--- src/rtl/i2s_tdm_rx_if.sv ---
// Sample-side bus of the serial audio receiver: one-cycle strobes plus lock status.
// master = receiver driving samples, slave = DSP consumer.
interface i2s_tdm_rx_if #(
  parameter int SAMPLE_W = 24,
  parameter int CHAN_W   = 1
);
  logic [SAMPLE_W-1:0] sample_data;
  logic [CHAN_W-1:0]   sample_chan;
  logic                sample_valid;
  logic                frame_err;
  logic                locked;

  modport master (output sample_data, sample_chan, sample_valid, frame_err, locked);
  modport slave  (input  sample_data, sample_chan, sample_valid, frame_err, locked);
endinterface

--- src/rtl/i2s_tdm_rx.sv ---
// I2S / left-justified / TDM receiver. bck, lrck and din are oversampled in the
// clk domain; every detected bck rise is one bit position inside a slot/frame.
module i2s_tdm_rx #(
  parameter int SAMPLE_W = 24,
  parameter int SLOT_W   = 32,
  parameter int CHANNELS = 2,
  parameter int MODE_I2S = 1
) (
  input  logic         clk,
  input  logic         rst,
  input  logic         bck_i,
  input  logic         lrck_i,
  input  logic         din_i,
  i2s_tdm_rx_if.master smp
);
  localparam int CHAN_W = (CHANNELS > 1) ? $clog2(CHANNELS) : 1;
  // One spare bit so the window test below can use wrap-around subtraction.
  localparam int CNT_W  = $clog2(SLOT_W) + 1;

  localparam logic [CNT_W-1:0]  LAST_BIT  = CNT_W'(SLOT_W - 1);
  localparam logic [CNT_W-1:0]  CAP_FIRST = CNT_W'(MODE_I2S);
  localparam logic [CNT_W-1:0]  CAP_LAST  = CNT_W'(MODE_I2S + SAMPLE_W - 1);
  localparam logic [CNT_W-1:0]  CAP_LEN   = CNT_W'(SAMPLE_W);
  localparam logic [CHAN_W-1:0] LAST_SLOT = CHAN_W'(CHANNELS - 1);

  typedef enum logic {WAIT_SYNC = 1'b0, RUN = 1'b1} state_t;
  state_t state_q, state_d;

  logic bck_s1_q, bck_s2_q, bck_s3_q;
  logic lrck_s1_q, lrck_s2_q, lrck_q, lrck_prev_q;
  logic din_s1_q, din_s2_q, din_q;
  logic rise_q;

  logic [CNT_W-1:0]    bit_q, bit_d, bit_inc;
  logic [CHAN_W-1:0]   slot_q, slot_d, slot_inc;
  logic [SAMPLE_W-2:0] sh_q;
  logic [SAMPLE_W-1:0] sh_d, data_q;
  logic [CHAN_W-1:0]   chan_q;
  logic                valid_q, valid_d, err_q, err_d;
  logic                fall, active, cap, last_bit, at_start;

  // Two-flop synchronisers plus one more stage; rise_q, lrck_q and din_q all
  // leave the same stage, so data and frame clock are read with the bck edge.
  always_ff @(posedge clk) begin
    if (rst) begin
      bck_s1_q  <= 1'b0; bck_s2_q  <= 1'b0; bck_s3_q <= 1'b0;
      lrck_s1_q <= 1'b0; lrck_s2_q <= 1'b0; lrck_q   <= 1'b0;
      din_s1_q  <= 1'b0; din_s2_q  <= 1'b0; din_q    <= 1'b0;
      rise_q    <= 1'b0;
    end else begin
      bck_s1_q  <= bck_i;    bck_s2_q  <= bck_s1_q;  bck_s3_q <= bck_s2_q;
      lrck_s1_q <= lrck_i;   lrck_s2_q <= lrck_s1_q; lrck_q   <= lrck_s2_q;
      din_s1_q  <= din_i;    din_s2_q  <= din_s1_q;  din_q    <= din_s2_q;
      rise_q    <= bck_s2_q & ~bck_s3_q;
    end
  end

  // Position of the current bck rise: natural increment, or frame start on an lrck fall.
  always_comb begin
    fall     = rise_q & lrck_prev_q & ~lrck_q;
    bit_inc  = (bit_q == LAST_BIT) ? '0 : bit_q + 1'b1;
    slot_inc = slot_q;
    if (bit_q == LAST_BIT) slot_inc = (slot_q == LAST_SLOT) ? '0 : slot_q + 1'b1;
    at_start = (bit_inc == '0) && (slot_inc == '0);
    bit_d    = fall ? '0 : bit_inc;
    slot_d   = fall ? '0 : slot_inc;
    active   = rise_q & ((state_q == RUN) | fall);
    cap      = active & ((bit_d - CAP_FIRST) < CAP_LEN);
    last_bit = cap & (bit_d == CAP_LAST);
    sh_d     = {sh_q, din_q};
  end

  // FSM state register.
  always_ff @(posedge clk) begin
    if (rst) state_q <= WAIT_SYNC;
    else     state_q <= state_d;
  end

  // FSM next state: the first lrck fall locks; only reset returns to WAIT_SYNC.
  always_comb begin
    state_d = state_q;
    if ((state_q == WAIT_SYNC) && fall) state_d = RUN;
  end

  // FSM outputs: a fall off the expected frame start is an error and kills any
  // sample completing on the same edge.
  always_comb begin
    err_d      = (state_q == RUN) & fall & ~at_start;
    valid_d    = last_bit & ~err_d;
    smp.locked = (state_q == RUN);
  end

  // Counters, shift register and output sample registers.
  always_ff @(posedge clk) begin
    if (rst) begin
      bit_q       <= '0;
      slot_q      <= '0;
      lrck_prev_q <= 1'b0;
      sh_q        <= '0;
      data_q      <= '0;
      chan_q      <= '0;
      valid_q     <= 1'b0;
      err_q       <= 1'b0;
    end else begin
      if (active) begin
        bit_q  <= bit_d;
        slot_q <= slot_d;
      end
      if (rise_q)  lrck_prev_q <= lrck_q;
      if (cap)     sh_q        <= sh_d[SAMPLE_W-2:0];
      if (valid_d) begin
        data_q <= sh_d;
        chan_q <= slot_d;
      end
      valid_q <= valid_d;
      err_q   <= err_d;
    end
  end

  assign smp.sample_data  = data_q;
  assign smp.sample_chan  = chan_q;
  assign smp.sample_valid = valid_q;
  assign smp.frame_err    = err_q;
endmodule

--- src/flat_wrapper.sv ---
// flat-port wrapper written by rule: the top's interface ports become plain ports
module i2s_tdm_rx_flat 
#(
  parameter int SAMPLE_W = 24,
  parameter int SLOT_W   = 32,
  parameter int CHANNELS = 2,
  parameter int MODE_I2S = 1
)
  (clk, rst, bck_i, lrck_i, din_i, smp_sample_data, smp_sample_chan, smp_sample_valid, smp_frame_err, smp_locked);
  i2s_tdm_rx_if #(.SAMPLE_W(SAMPLE_W), .CHAN_W(1)) smp_i ();
  input  logic clk;
  input  logic rst;
  input  logic bck_i;
  input  logic lrck_i;
  input  logic din_i;
  output wire logic [$bits(smp_i.sample_data)-1:0] smp_sample_data;
  output wire logic [$bits(smp_i.sample_chan)-1:0] smp_sample_chan;
  output wire logic [$bits(smp_i.sample_valid)-1:0] smp_sample_valid;
  output wire logic [$bits(smp_i.frame_err)-1:0] smp_frame_err;
  output wire logic [$bits(smp_i.locked)-1:0] smp_locked;
  assign smp_sample_data = smp_i.sample_data;
  assign smp_sample_chan = smp_i.sample_chan;
  assign smp_sample_valid = smp_i.sample_valid;
  assign smp_frame_err = smp_i.frame_err;
  assign smp_locked = smp_i.locked;
  i2s_tdm_rx #(.SAMPLE_W(SAMPLE_W), .SLOT_W(SLOT_W), .CHANNELS(CHANNELS), .MODE_I2S(MODE_I2S)) u_core (.clk(clk), .rst(rst), .bck_i(bck_i), .lrck_i(lrck_i), .din_i(din_i), .smp(smp_i));
endmodule
--- config.mk ---
export PLATFORM = ihp-sg13g2
export DESIGN_NAME = i2s_tdm_rx_flat
export DESIGN_NICKNAME = d
export VERILOG_FILES = /design/src/rtl/i2s_tdm_rx_if.sv /design/src/rtl/i2s_tdm_rx.sv /design/src/flat_wrapper.sv
export SDC_FILE = /design/constraint.sdc
export NUM_CORES = 1
export LEC_CHECK = 0
export ABC_AREA = 1
export BUFFER_PORTS_ARGS = -buffer_cell sg13g2_buf_2
export CORE_UTILIZATION = 35
export CTS_CLUSTER_SIZE = 8
export DETAILED_ROUTE_END_ITERATION = 7
export PLACE_DENSITY = 0.63
export SLEW_MARGIN = 10
export SYNTH_ARGS = -nofsm -noshare
export SYNTH_HDL_FRONTEND = slang
export SYNTH_SLANG_ARGS = --single-unit
--- constraint.sdc ---
create_clock -name clk -period 1.08 [get_ports clk]
set_clock_uncertainty 0.15 [all_clocks]
set_input_delay 0.162 -clock clk [delete_from_list [all_inputs] [get_ports clk]]
set_output_delay 0.162 -clock clk [all_outputs]
set_load 0.05 [all_outputs]
* After elaboration in Yosys (flattened, before gate mapping) *
Index checks and enable logic that the tools add are counted.

storage, ports and cells
  flip-flop bits (word level) = 69
  bits of input ports = 5
  output and inout bits = 28
  logic and storage cells = 49

operators by class
  add/sub/neg operators = 3
  $lt $le $gt $ge = 1
  equal/unequal tests = 2
  mux-type cells = 5
  bitwise logic cells = 16
  reductions and logical operators = 3

operators with widths
  cell                   number
  $eq A6 B5 Y1 const B   2
  $mux W6                2
  $and A1 B1 Y1          9
  $add A6 B1 Y6 const B  1
  $logic_not A6 Y1       1
  $lt A6 B5 Y1 const B   1
  $not A1 Y1             6
  $sub A6 B1 Y6 const B  1
  $mux W1                3
  $logic_and A1 B1 Y1    2
  $add A1 B1 Y1 const B  1
  $or A1 B1 Y1           1

* Logic depth before layout (Yosys ltp) *
Gate-level depths: netlist of the first run.

  depth in word-level cells = 9
  gate-level depth with buffers = 10
  mapped depth without buffers = 9

* Worst setup path after synthesis of the first run *
OpenSTA, ideal clock, no wires.

  path type = register -> register
  start point = reg u_core.state_q, in the netlist u_core.smp.locked
  end point = reg u_core.data_q[10], in the netlist u_core.smp.sample_data[10]
  setup time = 0.119 ns
  arrival = 1.086 ns
  data required time = 0.811 ns
  slack = -0.275 ns
  stages on the path, launching flop included = 9
  buffers on the path = 2
  clock period less this slack = 1.355 ns
  cell sequence = dfrbpq_1 > nand2_1 > nor2_1 > nand4_1 > nor2_2 > buf_8 > buf_8 > nor2_2 > nor2_2

on the way
  longest elaborated chain between the ends = 5
  elaborated cells between the ends (all ways) = 8
  classes of those cells = bitwise: 8

RTL lines
  what                    line               RTL
  from (decl)             i2s_tdm_rx.sv:27   state_t state_q, state_d;
  from (signal assigned)  i2s_tdm_rx.sv:76   else state_q <= state_d;
  $or A1 B1 Y1            i2s_tdm_rx.sv:67   active = rise_q & ((state_q == RUN) | fall);
  $and A1 B1 Y1           i2s_tdm_rx.sv:67
  $and A1 B1 Y1           i2s_tdm_rx.sv:68   cap = active & ((bit_d - CAP_FIRST) < CAP_LEN);
  $and A1 B1 Y1           i2s_tdm_rx.sv:69   last_bit = cap & (bit_d == CAP_LAST);
  $and A1 B1 Y1 (*)       i2s_tdm_rx.sv:89   valid_d = last_bit & ~err_d;
  to (signal assigned)    i2s_tdm_rx.sv:100  data_q <= '0;
  to (signal assigned)    i2s_tdm_rx.sv:112  data_q <= sh_d;
  to (decl)               i2s_tdm_rx.sv:37   logic [SAMPLE_W-1:0] sh_d, data_q;

Every way passes the cells marked *; elsewhere a longest branch is shown, timed or not.
A chain may end at the register's enable or synchronous reset.

* Final worst setup path of the first run *
  start point = reg u_core.bit_q[4]
  end point = reg u_core.data_q[22], in the netlist u_core.smp.sample_data[22]

on the way
  longest elaborated chain between the ends = 8
  elaborated cells between the ends (all ways) = 17
  classes of those cells = add/sub: 2; order compare: 1; eq/ne: 2; mux: 3; bitwise: 7; reduce/logical: 2

RTL lines
  what                                                         line                                RTL
  from (decl)                                                  i2s_tdm_rx.sv:34                    logic [CNT_W-1:0] bit_q, bit_d, bit_inc;
  from (signal assigned)                                       i2s_tdm_rx.sv:106                   bit_q <= bit_d;
  $add A6 B1 Y6 / $eq A6 B5 Y1 (equally long branches)         i2s_tdm_rx.sv:61, i2s_tdm_rx.sv:63
  $mux W6 / $mux W1 (equally long branches)                    i2s_tdm_rx.sv:61, i2s_tdm_rx.sv:63
  $mux W6 (tied with other cells)                              i2s_tdm_rx.sv:65                    bit_d = fall ? '0 : bit_inc;
  $sub A6 B1 Y6 / $logic_and A1 B1 Y1 (equally long branches)  i2s_tdm_rx.sv:68, i2s_tdm_rx.sv:64
  $lt A6 B5 Y1 / $not A1 Y1 (equally long branches)            i2s_tdm_rx.sv:68, i2s_tdm_rx.sv:88
  $and A1 B1 Y1, on equally long branches                      i2s_tdm_rx.sv:68, i2s_tdm_rx.sv:88
  $and A1 B1 Y1 / $not A1 Y1 (equally long branches)           i2s_tdm_rx.sv:69, i2s_tdm_rx.sv:89
  $and A1 B1 Y1 (*)                                            i2s_tdm_rx.sv:89

Marked as above.

==> results.sh, run 1 <==
export IMPL_status="finished with violations"
export IMPL_violations="max-fanout violations, negative setup slack"
export IMPL_coreArea_mm2=0.0151
export IMPL_numCtsBuffers=17
export IMPL_rsz0062_at_grt="true"
export IMPL_grt_max_degree=17
export IMPL_worst_slew_pin_slew_ps=189
export IMPL_start_util=0.365
export IMPL_antenna_cells=0
export IMPL_drc=0
export IMPL_finalSetupViolations=52
export IMPL_final_min_clock_period_ps=1240
export IMPL_ys_ff_latch=69
export IMPL_leakage_nw=493
export IMPL_synth_cells=332
export IMPL_firstDrtPassIters=4
export IMPL_hold_slack_ps=88.4
export IMPL_dp_cells=475
export IMPL_worstPathRequired_ps=1150
export IMPL_place_ws_ps=-200
export IMPL_clk_latency_ps=340
export IMPL_final_max_slew_viol_count=0
export IMPL_place_congestion=0.456
export IMPL_overflow=0
export IMPL_ir_drop_mv=11.7
export IMPL_detailedPlacementHpwl_um=6240
export IMPL_drv_fanout=1
export IMPL_seq_area_frac_synth=0.613
export IMPL_die_y_um=161
export IMPL_ant_nets=0
export IMPL_grt_pass1_vias=2588
export IMPL_post_route_period_util=1.15
export IMPL_syn_area_mm2=0.00552
export IMPL_num_rows=32
export IMPL_crit_type="register to register"
export IMPL_finalNonFillerCells=520
export IMPL_track_usage=0.0503
export IMPL_hold_class="register to register"
export IMPL_ctsHtreeMaxLevel=4
export IMPL_drt_iter0_markers=116
export IMPL_start_kind="register"
export IMPL_synthDistinctLibCells=20
export IMPL_cts_sinks=69
export IMPL_wl_per_cell_um=17.3
export IMPL_crit_path_end_kind="register"
export IMPL_p_total_mw=5.55
export IMPL_dr_total_vias=2446
export IMPL_grt_pass1_wl_um=14900
export IMPL_cp_arrival_ps=1310
export IMPL_fp_dieW_um=161
export IMPL_powerDensity_mw_per_mm2=682
export IMPL_syn_avg_cell_area_um2=16.6
export IMPL_fmax_mhz=807
export IMPL_wl_um=9010
export IMPL_crit_fanout=8
export IMPL_final_hold_violation_count=0
export IMPL_cts_reportedPaths_clkPinSlew_ps=30
export IMPL_dieArea_mm2=0.0258
export IMPL_antenna_found_initial=0
export IMPL_fin_nets=512
export IMPL_synthToLayoutAreaGrowth_pct=47.5
export IMPL_n_tap_cell=0
export IMPL_cts_tree="built"
export IMPL_clk_path_buf_depth=2
export IMPL_drv_cap=0
export IMPL_vias_per_cell=4.70
export IMPL_layout_drive_gt1_share=0.333
export IMPL_numPortBuffers=32
export IMPL_yosys_warnings=1
export IMPL_timing_final_ws_setup_ps=-160
export IMPL_io_pins=33
export IMPL_clk_root_buffer_cell="buf_4"
export IMPL_slew_limit_headroom=0.924
## critical path, stage by stage (launching register included)
cell      delay [ps]
dfrbpq_1         190
nand2_2           50
nand2_2           50
nor2_2            70
nand4_1          150
nor2_2           130
buf_8            120
buf_16            80
buf_16            60
nor2_2            30
nor2_2            40
## power breakdown
group | total [mW] | switching [mW] | internal (mW)
Combinational | 0.144 | 0.0826 | 0.0616
Clock | 1.93 | 0.745 | 1.19
Sequential | 3.48 | 0.00298 | 3.47
Total | 5.55 | 0.831 | 4.72
## cell families after synthesis
kind of cell           share of synthesized area
AO/OA/AOI/OAI                             0.0921
buffers and inverters                     0.0661
flip-flops                                 0.613
other                                    0.00132
AND/OR/NAND/NOR                            0.228
## layout make-up
type,count,area [um^2]
clock buffer,21,421
clock inverter,11,59.9
fill,852,6960
inverter,35,196
multi-input combinational,209,1970
sequential,69,3390
tie,69,501
timing repair buffer,106,1590
## final timing paths
check                               end  depth (start not counted)  slack, ps       startpoint
max          u_core.smp.sample_data[22]                         10       -160  u_core.bit_q[4]
min reg2reg               u_core.rise_q                          1         90  u_core.bck_s3_q
max reg2reg  u_core.smp.sample_data[22]                         10       -160  u_core.bit_q[4]
min                       u_core.rise_q                          1         90  u_core.bck_s3_q
## synthesized netlist by cell type, drive strengths merged
cell type,instances,area share
nand4,3,0.0059
nand3,6,0.0099
buf,18,0.031
tiehi,1,0.0013
nand3b,1,0.0023
nor3,3,0.0049
o21ai,25,0.041
a21oi,31,0.051
nand2,64,0.085
nand2b,5,0.0082
nor2b,11,0.019
inv,35,0.035
nor2,60,0.093
dfrbpq,69,0.61
## metrics by stage
stage,setup TNS (ps),utilization,instance area (um^2)
after floorplan,-2570,-,6060
after global placement,-3610,0.454,6850
after detailed placement,-5340,0.454,6850
after CTS,-4180,0.511,7720
after global routing,-8810,0.539,8140
final,-4720,0.539,8140
## routing by layer
metal,vias up,wire (um),part of all wire,GRT usage
Metal4,0,40,0.0044,0
Metal1,1391,-,-,-
Metal2,1037,5240,0.58,0.129
Metal5,-,0,0,0
Metal3,18,3730,0.41,0.0779
## flip-flops by register name, indices dropped and copies added, names as in the netlist
signal                   count
u_core.smp.frame_err         1
u_core.smp.sample_data      24
u_core.lrck_s2_q             1
u_core.bck_s1_q              1
u_core.bit_q                 6
u_core.sh_q                 23
u_core.bck_s3_q              1
u_core.lrck_q                1
u_core.rise_q                1
u_core.lrck_s1_q             1
u_core.din_s2_q              1
u_core.smp.sample_valid      1
u_core.smp.locked            1
u_core.smp.sample_chan       1
u_core.din_q                 1
u_core.din_s1_q              1
u_core.lrck_prev_q           1
u_core.slot_q                1
u_core.bck_s2_q              1
## timing repair
| item | 4_1_cts | 5_1_grt |
|---|---|---|
| hold buffers | 4 | 0 |
| hold endpoints to repair | 16 | 0 |
| setup endpoints to repair | 52 | 58 |
| resized for setup | 49 | 54 |
| cloned | 0 | 0 |
| setup buffers | 5 | 8 |
| pin swaps | 12 | 15 |
## placed cells by master (no fill, tap or decap)
cell type	netlist	layout
nand3b_1	1	1
inv_2	1	3
dfrbpq_1	69	64
nand2b_1	5	5
buf_2	5	36
buf_4	0	1
dlygate4sd3_1	0	4
inv_1	34	43
buf_1	11	39
buf_16	0	10
nor2b_2	1	1
nor2_1	39	26
nor2b_1	10	10
dfrbpq_2	0	5
nor3_1	3	3
buf_8	2	37
a21oi_1	31	31
nand2_1	63	18
nand3_1	6	6
nand2_2	1	46
nand4_1	3	3
nor2_2	21	34
tiehi	1	69
o21ai_1	25	25
Note: power is estimated with default switching activity, not from simulation.
==> run 2: changes to the inputs <==
Settings changed: CORE_ASPECT_RATIO set to 1.2.
==> results.sh, run 2 (synthesized netlist as in run 1, its figures left out) <==
export IMPL_reg2reg_depth=9
export IMPL_final_util=0.535
export IMPL_busiest_layer="Metal2"
export IMPL_start_util=0.355
export IMPL_clockPowerShare=0.347
export IMPL_clk_root_buffer_cell="buf_4"
export IMPL_hold_class="input pin to register"
export IMPL_coreArea_mm2=0.0155
export IMPL_synthToLayoutAreaGrowth_pct=50.9
export IMPL_worstPathRequired_ps=1160
export IMPL_place_congestion=0.471
export IMPL_r2r_start="u_core.bit_q[1]"
export IMPL_grt_max_degree=17
export IMPL_start_kind="register"
export IMPL_grt_pass1_wl_um=15300
export IMPL_antenna_found_initial=0
export IMPL_leakage_nw=513
export IMPL_metal3_usage=0.0753
export IMPL_die_y_um=173
export IMPL_num_rows=36
export IMPL_grt_pass1_vias=2647
export IMPL_firstDrtPassIters=4
export IMPL_drv_cap=0
export IMPL_drt_iter0_markers=134
export IMPL_rsz0062_at_grt="true"
export IMPL_finalSetupViolations=51
export IMPL_crit_fanout=5
export IMPL_largest_register_ffs=24
export IMPL_fmax_mhz=781
export IMPL_overflow=0
export IMPL_wl_um=9220
export IMPL_slew_limit_headroom=0.920
export IMPL_numPortBuffers=32
export IMPL_cp_arrival_ps=1360
export IMPL_startpoint="u_core.bit_q[1]"
export IMPL_clk_path_buf_depth=2
export IMPL_timing_final_ws_setup_ps=-200
export IMPL_vias_per_cell=4.63
export IMPL_drv_fanout=1
export IMPL_cts_tree="built"
export IMPL_status="finished with violations"
export IMPL_p_comb_frac=0.027
export IMPL_io_pins=33
export IMPL_layout_commonest_cell="tiehi"
export IMPL_hp_start="rst"
export IMPL_hold_slack_ps=30.6
export IMPL_detailedPlacementHpwl_um=6300
export IMPL_post_route_period_util=1.19
export IMPL_crit_type="register to register"
export IMPL_p_total_mw=5.55
export IMPL_final_area_mm2=0.00832
export IMPL_final_max_slew_viol_count=0
export IMPL_seq_power_share=0.626
export IMPL_layout_common_cells="tiehi (69), dfrbpq_1 (61), nand2_2 (53)"
export IMPL_ant_nets=0
export IMPL_clk_latency_ps=340
export IMPL_antenna_cells=0
export IMPL_cts_sinks=69
export IMPL_track_usage=0.0537
export IMPL_crit_path_end_kind="register"
export IMPL_place_ws_ps=-194
export IMPL_placed_area_mm2=0.00685
export IMPL_ctsHtreeMaxLevel=4
export IMPL_netSwitchingPower_uw=823
export IMPL_dr_total_vias=2507
export IMPL_n_tap_cell=0
export IMPL_holdPathStages=5
export IMPL_grt_use_metal2=0.147
export IMPL_worst_slew_pin_slew_ps=201
export IMPL_drc=0
export IMPL_violations="max-fanout violations, negative setup slack"
export IMPL_layout_drive_gt1_share=0.353
export IMPL_final_hold_violation_count=0
export IMPL_grt_use_metal4=0.00108
export IMPL_dieArea_mm2=0.0258
export IMPL_wl_per_cell_um=17.0
export IMPL_fp_dieW_um=150
export IMPL_ir_drop_mv=6.17
export IMPL_cts_reportedPaths_clkPinSlew_ps=30
export IMPL_numCtsBuffers=17
export IMPL_p_sw_frac=0.148
export IMPL_fin_nets=533
export IMPL_final_min_clock_period_ps=1280
export IMPL_internal_power_mw=4.73
export IMPL_powerDensity_mw_per_mm2=667
## run 2: critical path, stage by stage (launching register included)
cell	delay [ps]
dfrbpq_2	190
nand2_2	60
nor2b_2	100
nand4_1	160
nor2_2	170
buf_8	140
buf_8	80
nand2_2	50
nand2_2	40
nor2_1	30
## run 2: worst paths after layout
check                               endpoint  slack [ps]
setup reg to reg  u_core.smp.sample_data[23]        -200
setup / recovery  u_core.smp.sample_data[23]        -200
hold / removal    u_core.smp.sample_data[17]          30
hold reg to reg                u_core.rise_q         100
## run 2: routing by layer
metal,up-vias,wire (um)
Metal5,-,0
Metal4,0,307
Metal3,48,3360
Metal2,1016,5540
Metal1,1443,-
## run 2: final cells by class
type,instances,area (um^2)
Fill cell,867,7220
Sequential cell,69,3390
Multi-Input combinational cell,209,2020
Timing Repair Buffer,127,1730
Tie cell,69,501
Clock buffer,21,421
Inverter,35,200
Clock inverter,11,59.9
## run 2: power by group through the flow
stage	combinational [mW]	clock [mW]	sequential (mW)
after floorplan	0.0756	0	3.51
after global placement	0.119	0	3.51
after detailed placement	0.121	0	3.51
after CTS	0.139	1.98	3.47
after global routing	0.173	2.11	3.47
final	0.153	1.93	3.48
## run 2: timing repair
action / 4_1_cts / 5_1_grt
gates cloned: 0 / 0
setup buffers: 27 / 7
endpoints found under the setup margin: 48 / 59
resized for setup: 45 / 77
endpoints found under the hold margin: 11 / 0
hold buffers: 7 / 0
pin swaps: 13 / 24
## run 2: metrics by stage
stage	cells	TNS (ps)
2_1_floorplan	400	-2570
3_3_place_gp	476	-4790
3_5_place_dp	476	-5480
4_1_cts	539	-4570
5_1_grt	541	-9440
6_report	541	-5570
==> run 3: changes to the inputs <==
Settings changed: CORE_UTILIZATION 35 to 50, HOLD_SLACK_MARGIN set to 0.12, PLACE_DENSITY 0.63 to 0.83, SLEW_MARGIN 10 to unset.
==> results.sh, run 3 (synthesized netlist as in run 1, its figures left out) <==
export IMPL_largest_register_ffs=24
export IMPL_wl_per_cell_um=19.5
export IMPL_powerDensity_mw_per_mm2=681
export IMPL_coreArea_mm2=0.0108
export IMPL_drv_fanout=1
export IMPL_cts_reportedPaths_clkPinSlew_ps=30
export IMPL_io_pins=33
export IMPL_firstDrtPassIters=4
export IMPL_leakage_nw=248
export IMPL_fp_dieW_um=131
export IMPL_clk_latency_ps=340
export IMPL_multi_input_area_mm2=0.00196
export IMPL_antenna_found_initial=0
export IMPL_n_tap_cell=0
export IMPL_start_util=0.509
export IMPL_hold_class="register to register"
export IMPL_crit_path_end_kind="register"
export IMPL_metal2Wirelength_um=6410
export IMPL_post_route_period_util=1.18
export IMPL_final_hold_violation_count=0
export IMPL_finalNonFillerCells=530
export IMPL_violations="max-fanout violations, negative setup slack"
export IMPL_final_min_clock_period_ps=1270
export IMPL_start_kind="register"
export IMPL_startpoint="u_core.bit_q[0]"
export IMPL_place_ws_ps=-206
export IMPL_num_rows=30
export IMPL_finalSetupViolations=53
export IMPL_grt_pass1_wl_um=16000
export IMPL_place_congestion=0.472
export IMPL_fmax_mhz=785
export IMPL_layout_common_cells="tiehi (69), dfrbpq_1 (63), inv_1 (44), buf_1 (44), nand2_2 (39)"
export IMPL_r2r_start="u_core.bit_q[0]"
export IMPL_fillers=413
export IMPL_clk_path_buf_depth=2
export IMPL_dieArea_mm2=0.0196
export IMPL_crit_fanout=6
export IMPL_slew_limit_headroom=0.921
export IMPL_cts_sinks=69
export IMPL_numPortBuffers=32
export IMPL_numCtsBuffers=17
export IMPL_antenna_cells=0
export IMPL_detailedPlacementHpwl_um=6520
export IMPL_crit_type="register to register"
export IMPL_grt_max_degree=17
export IMPL_die_y_um=150
export IMPL_top_layer_used="Metal4"
export IMPL_ant_nets=0
export IMPL_overflow=0
export IMPL_track_usage=0.0740
export IMPL_grt_pass1_vias=2636
export IMPL_final_max_slew_viol_count=0
export IMPL_drt_iter0_markers=153
export IMPL_metal4_wirelength_um=461
export IMPL_hold_slack_ps=121
export IMPL_drc=0
export IMPL_hp_start="u_core.bck_s2_q"
export IMPL_layout_commonest_cell="tiehi"
export IMPL_ir_drop_mv=12.0
export IMPL_worst_slew_pin_slew_ps=199
export IMPL_dr_total_vias=2633
export IMPL_dp_cells=474
export IMPL_wl_metal3_um=3440
export IMPL_timing_final_ws_setup_ps=-194
export IMPL_rsz0062_at_grt="true"
export IMPL_wl_um=10300
export IMPL_cp_arrival_ps=1350
export IMPL_register_area_mm2=0.00339
export IMPL_ctsHtreeMaxLevel=4
export IMPL_clk_root_buffer_cell="buf_4"
export IMPL_cts_tree="built"
export IMPL_drv_cap=0
export IMPL_fin_nets=526
export IMPL_vias_per_cell=4.97
export IMPL_synthToLayoutAreaGrowth_pct=46.2
export IMPL_worstPathRequired_ps=1150
export IMPL_status="finished with violations"
export IMPL_layout_drive_gt1_share=0.313
[run 3: changes by cell type in the layout (fill, tap and decap cells not counted), moves of 2 or more]
| cell | delta |
|---|---|
| dfrbpq_1 | +2 |
| buf_1 | -8 |
| buf_2 | -3 |
| nand2_2 | -14 |
| buf_8 | -4 |
| nor2_2 | +2 |
| dlygate4sd3_1 | +7 |
| nor2_1 | -2 |
| dfrbpq_2 | -2 |
| nand2_1 | +14 |
| buf_16 | -3 |
[run 3: timing repair]
| item | CTS | global route |
|---|---|---|
| hold endpoints to repair | 29 | 0 |
| endpoints found under the setup margin | 54 | 58 |
| pin swaps | 18 | 17 |
| hold buffers | 13 | 0 |
| gates resized for setup | 68 | 32 |
| setup buffers | 9 | 12 |
[run 3: layer usage]
metal	global-route usage	up-vias
Metal4	0.00150	0
Metal1	-	1419
Metal5	0	-
Metal2	0.223	1143
Metal3	0.0924	71
[run 3: worst paths after layout]
path / slack [ps] / to / cells after the start
max: -190 / u_core.smp.sample_data[11] / 11
min reg2reg: 120 / u_core.bck_s3_q / 2
max reg2reg: -190 / u_core.smp.sample_data[11] / 11
min: 120 / u_core.bck_s3_q / 2
[run 3: final cells by class]
type	instances	area share
repair buffers	120	0.193
clock buffers	17	0.0486
multi-input cells	209	0.244
inverters	35	0.0241
flip-flops and latches	69	0.421
tie cells	69	0.0621
clock inverters	11	0.00743
[run 3: power by group]
group	switching, mW	internal [mW]
sequential	0.00285	3.47
combinational	0.0893	0.0672
clock	0.707	1.15
[run 3: worst max-delay path, cell delays in order, from the launching register on]
cell and delay (ps):
dfrbpq_2 190, nand2_2 60, nor2b_2 80, nand2_2 70, nand2b_1 60, nand2_2 70
nor2_2 140, buf_8 130, buf_1 90, nand2_1 50, nand2_1 40, nor2_2 30
[run 3: stage by stage]
stage	setup TNS (ps)	area (um^2)	total power, mW	util
floorplan	-2570	6060	3.59	-
global placement	-4550	6740	3.62	0.622
detailed placement	-6830	6740	3.62	0.622
CTS	-5090	7810	5.50	0.721
global route	-10630	8060	5.65	0.744
finish	-6840	8060	5.49	0.744
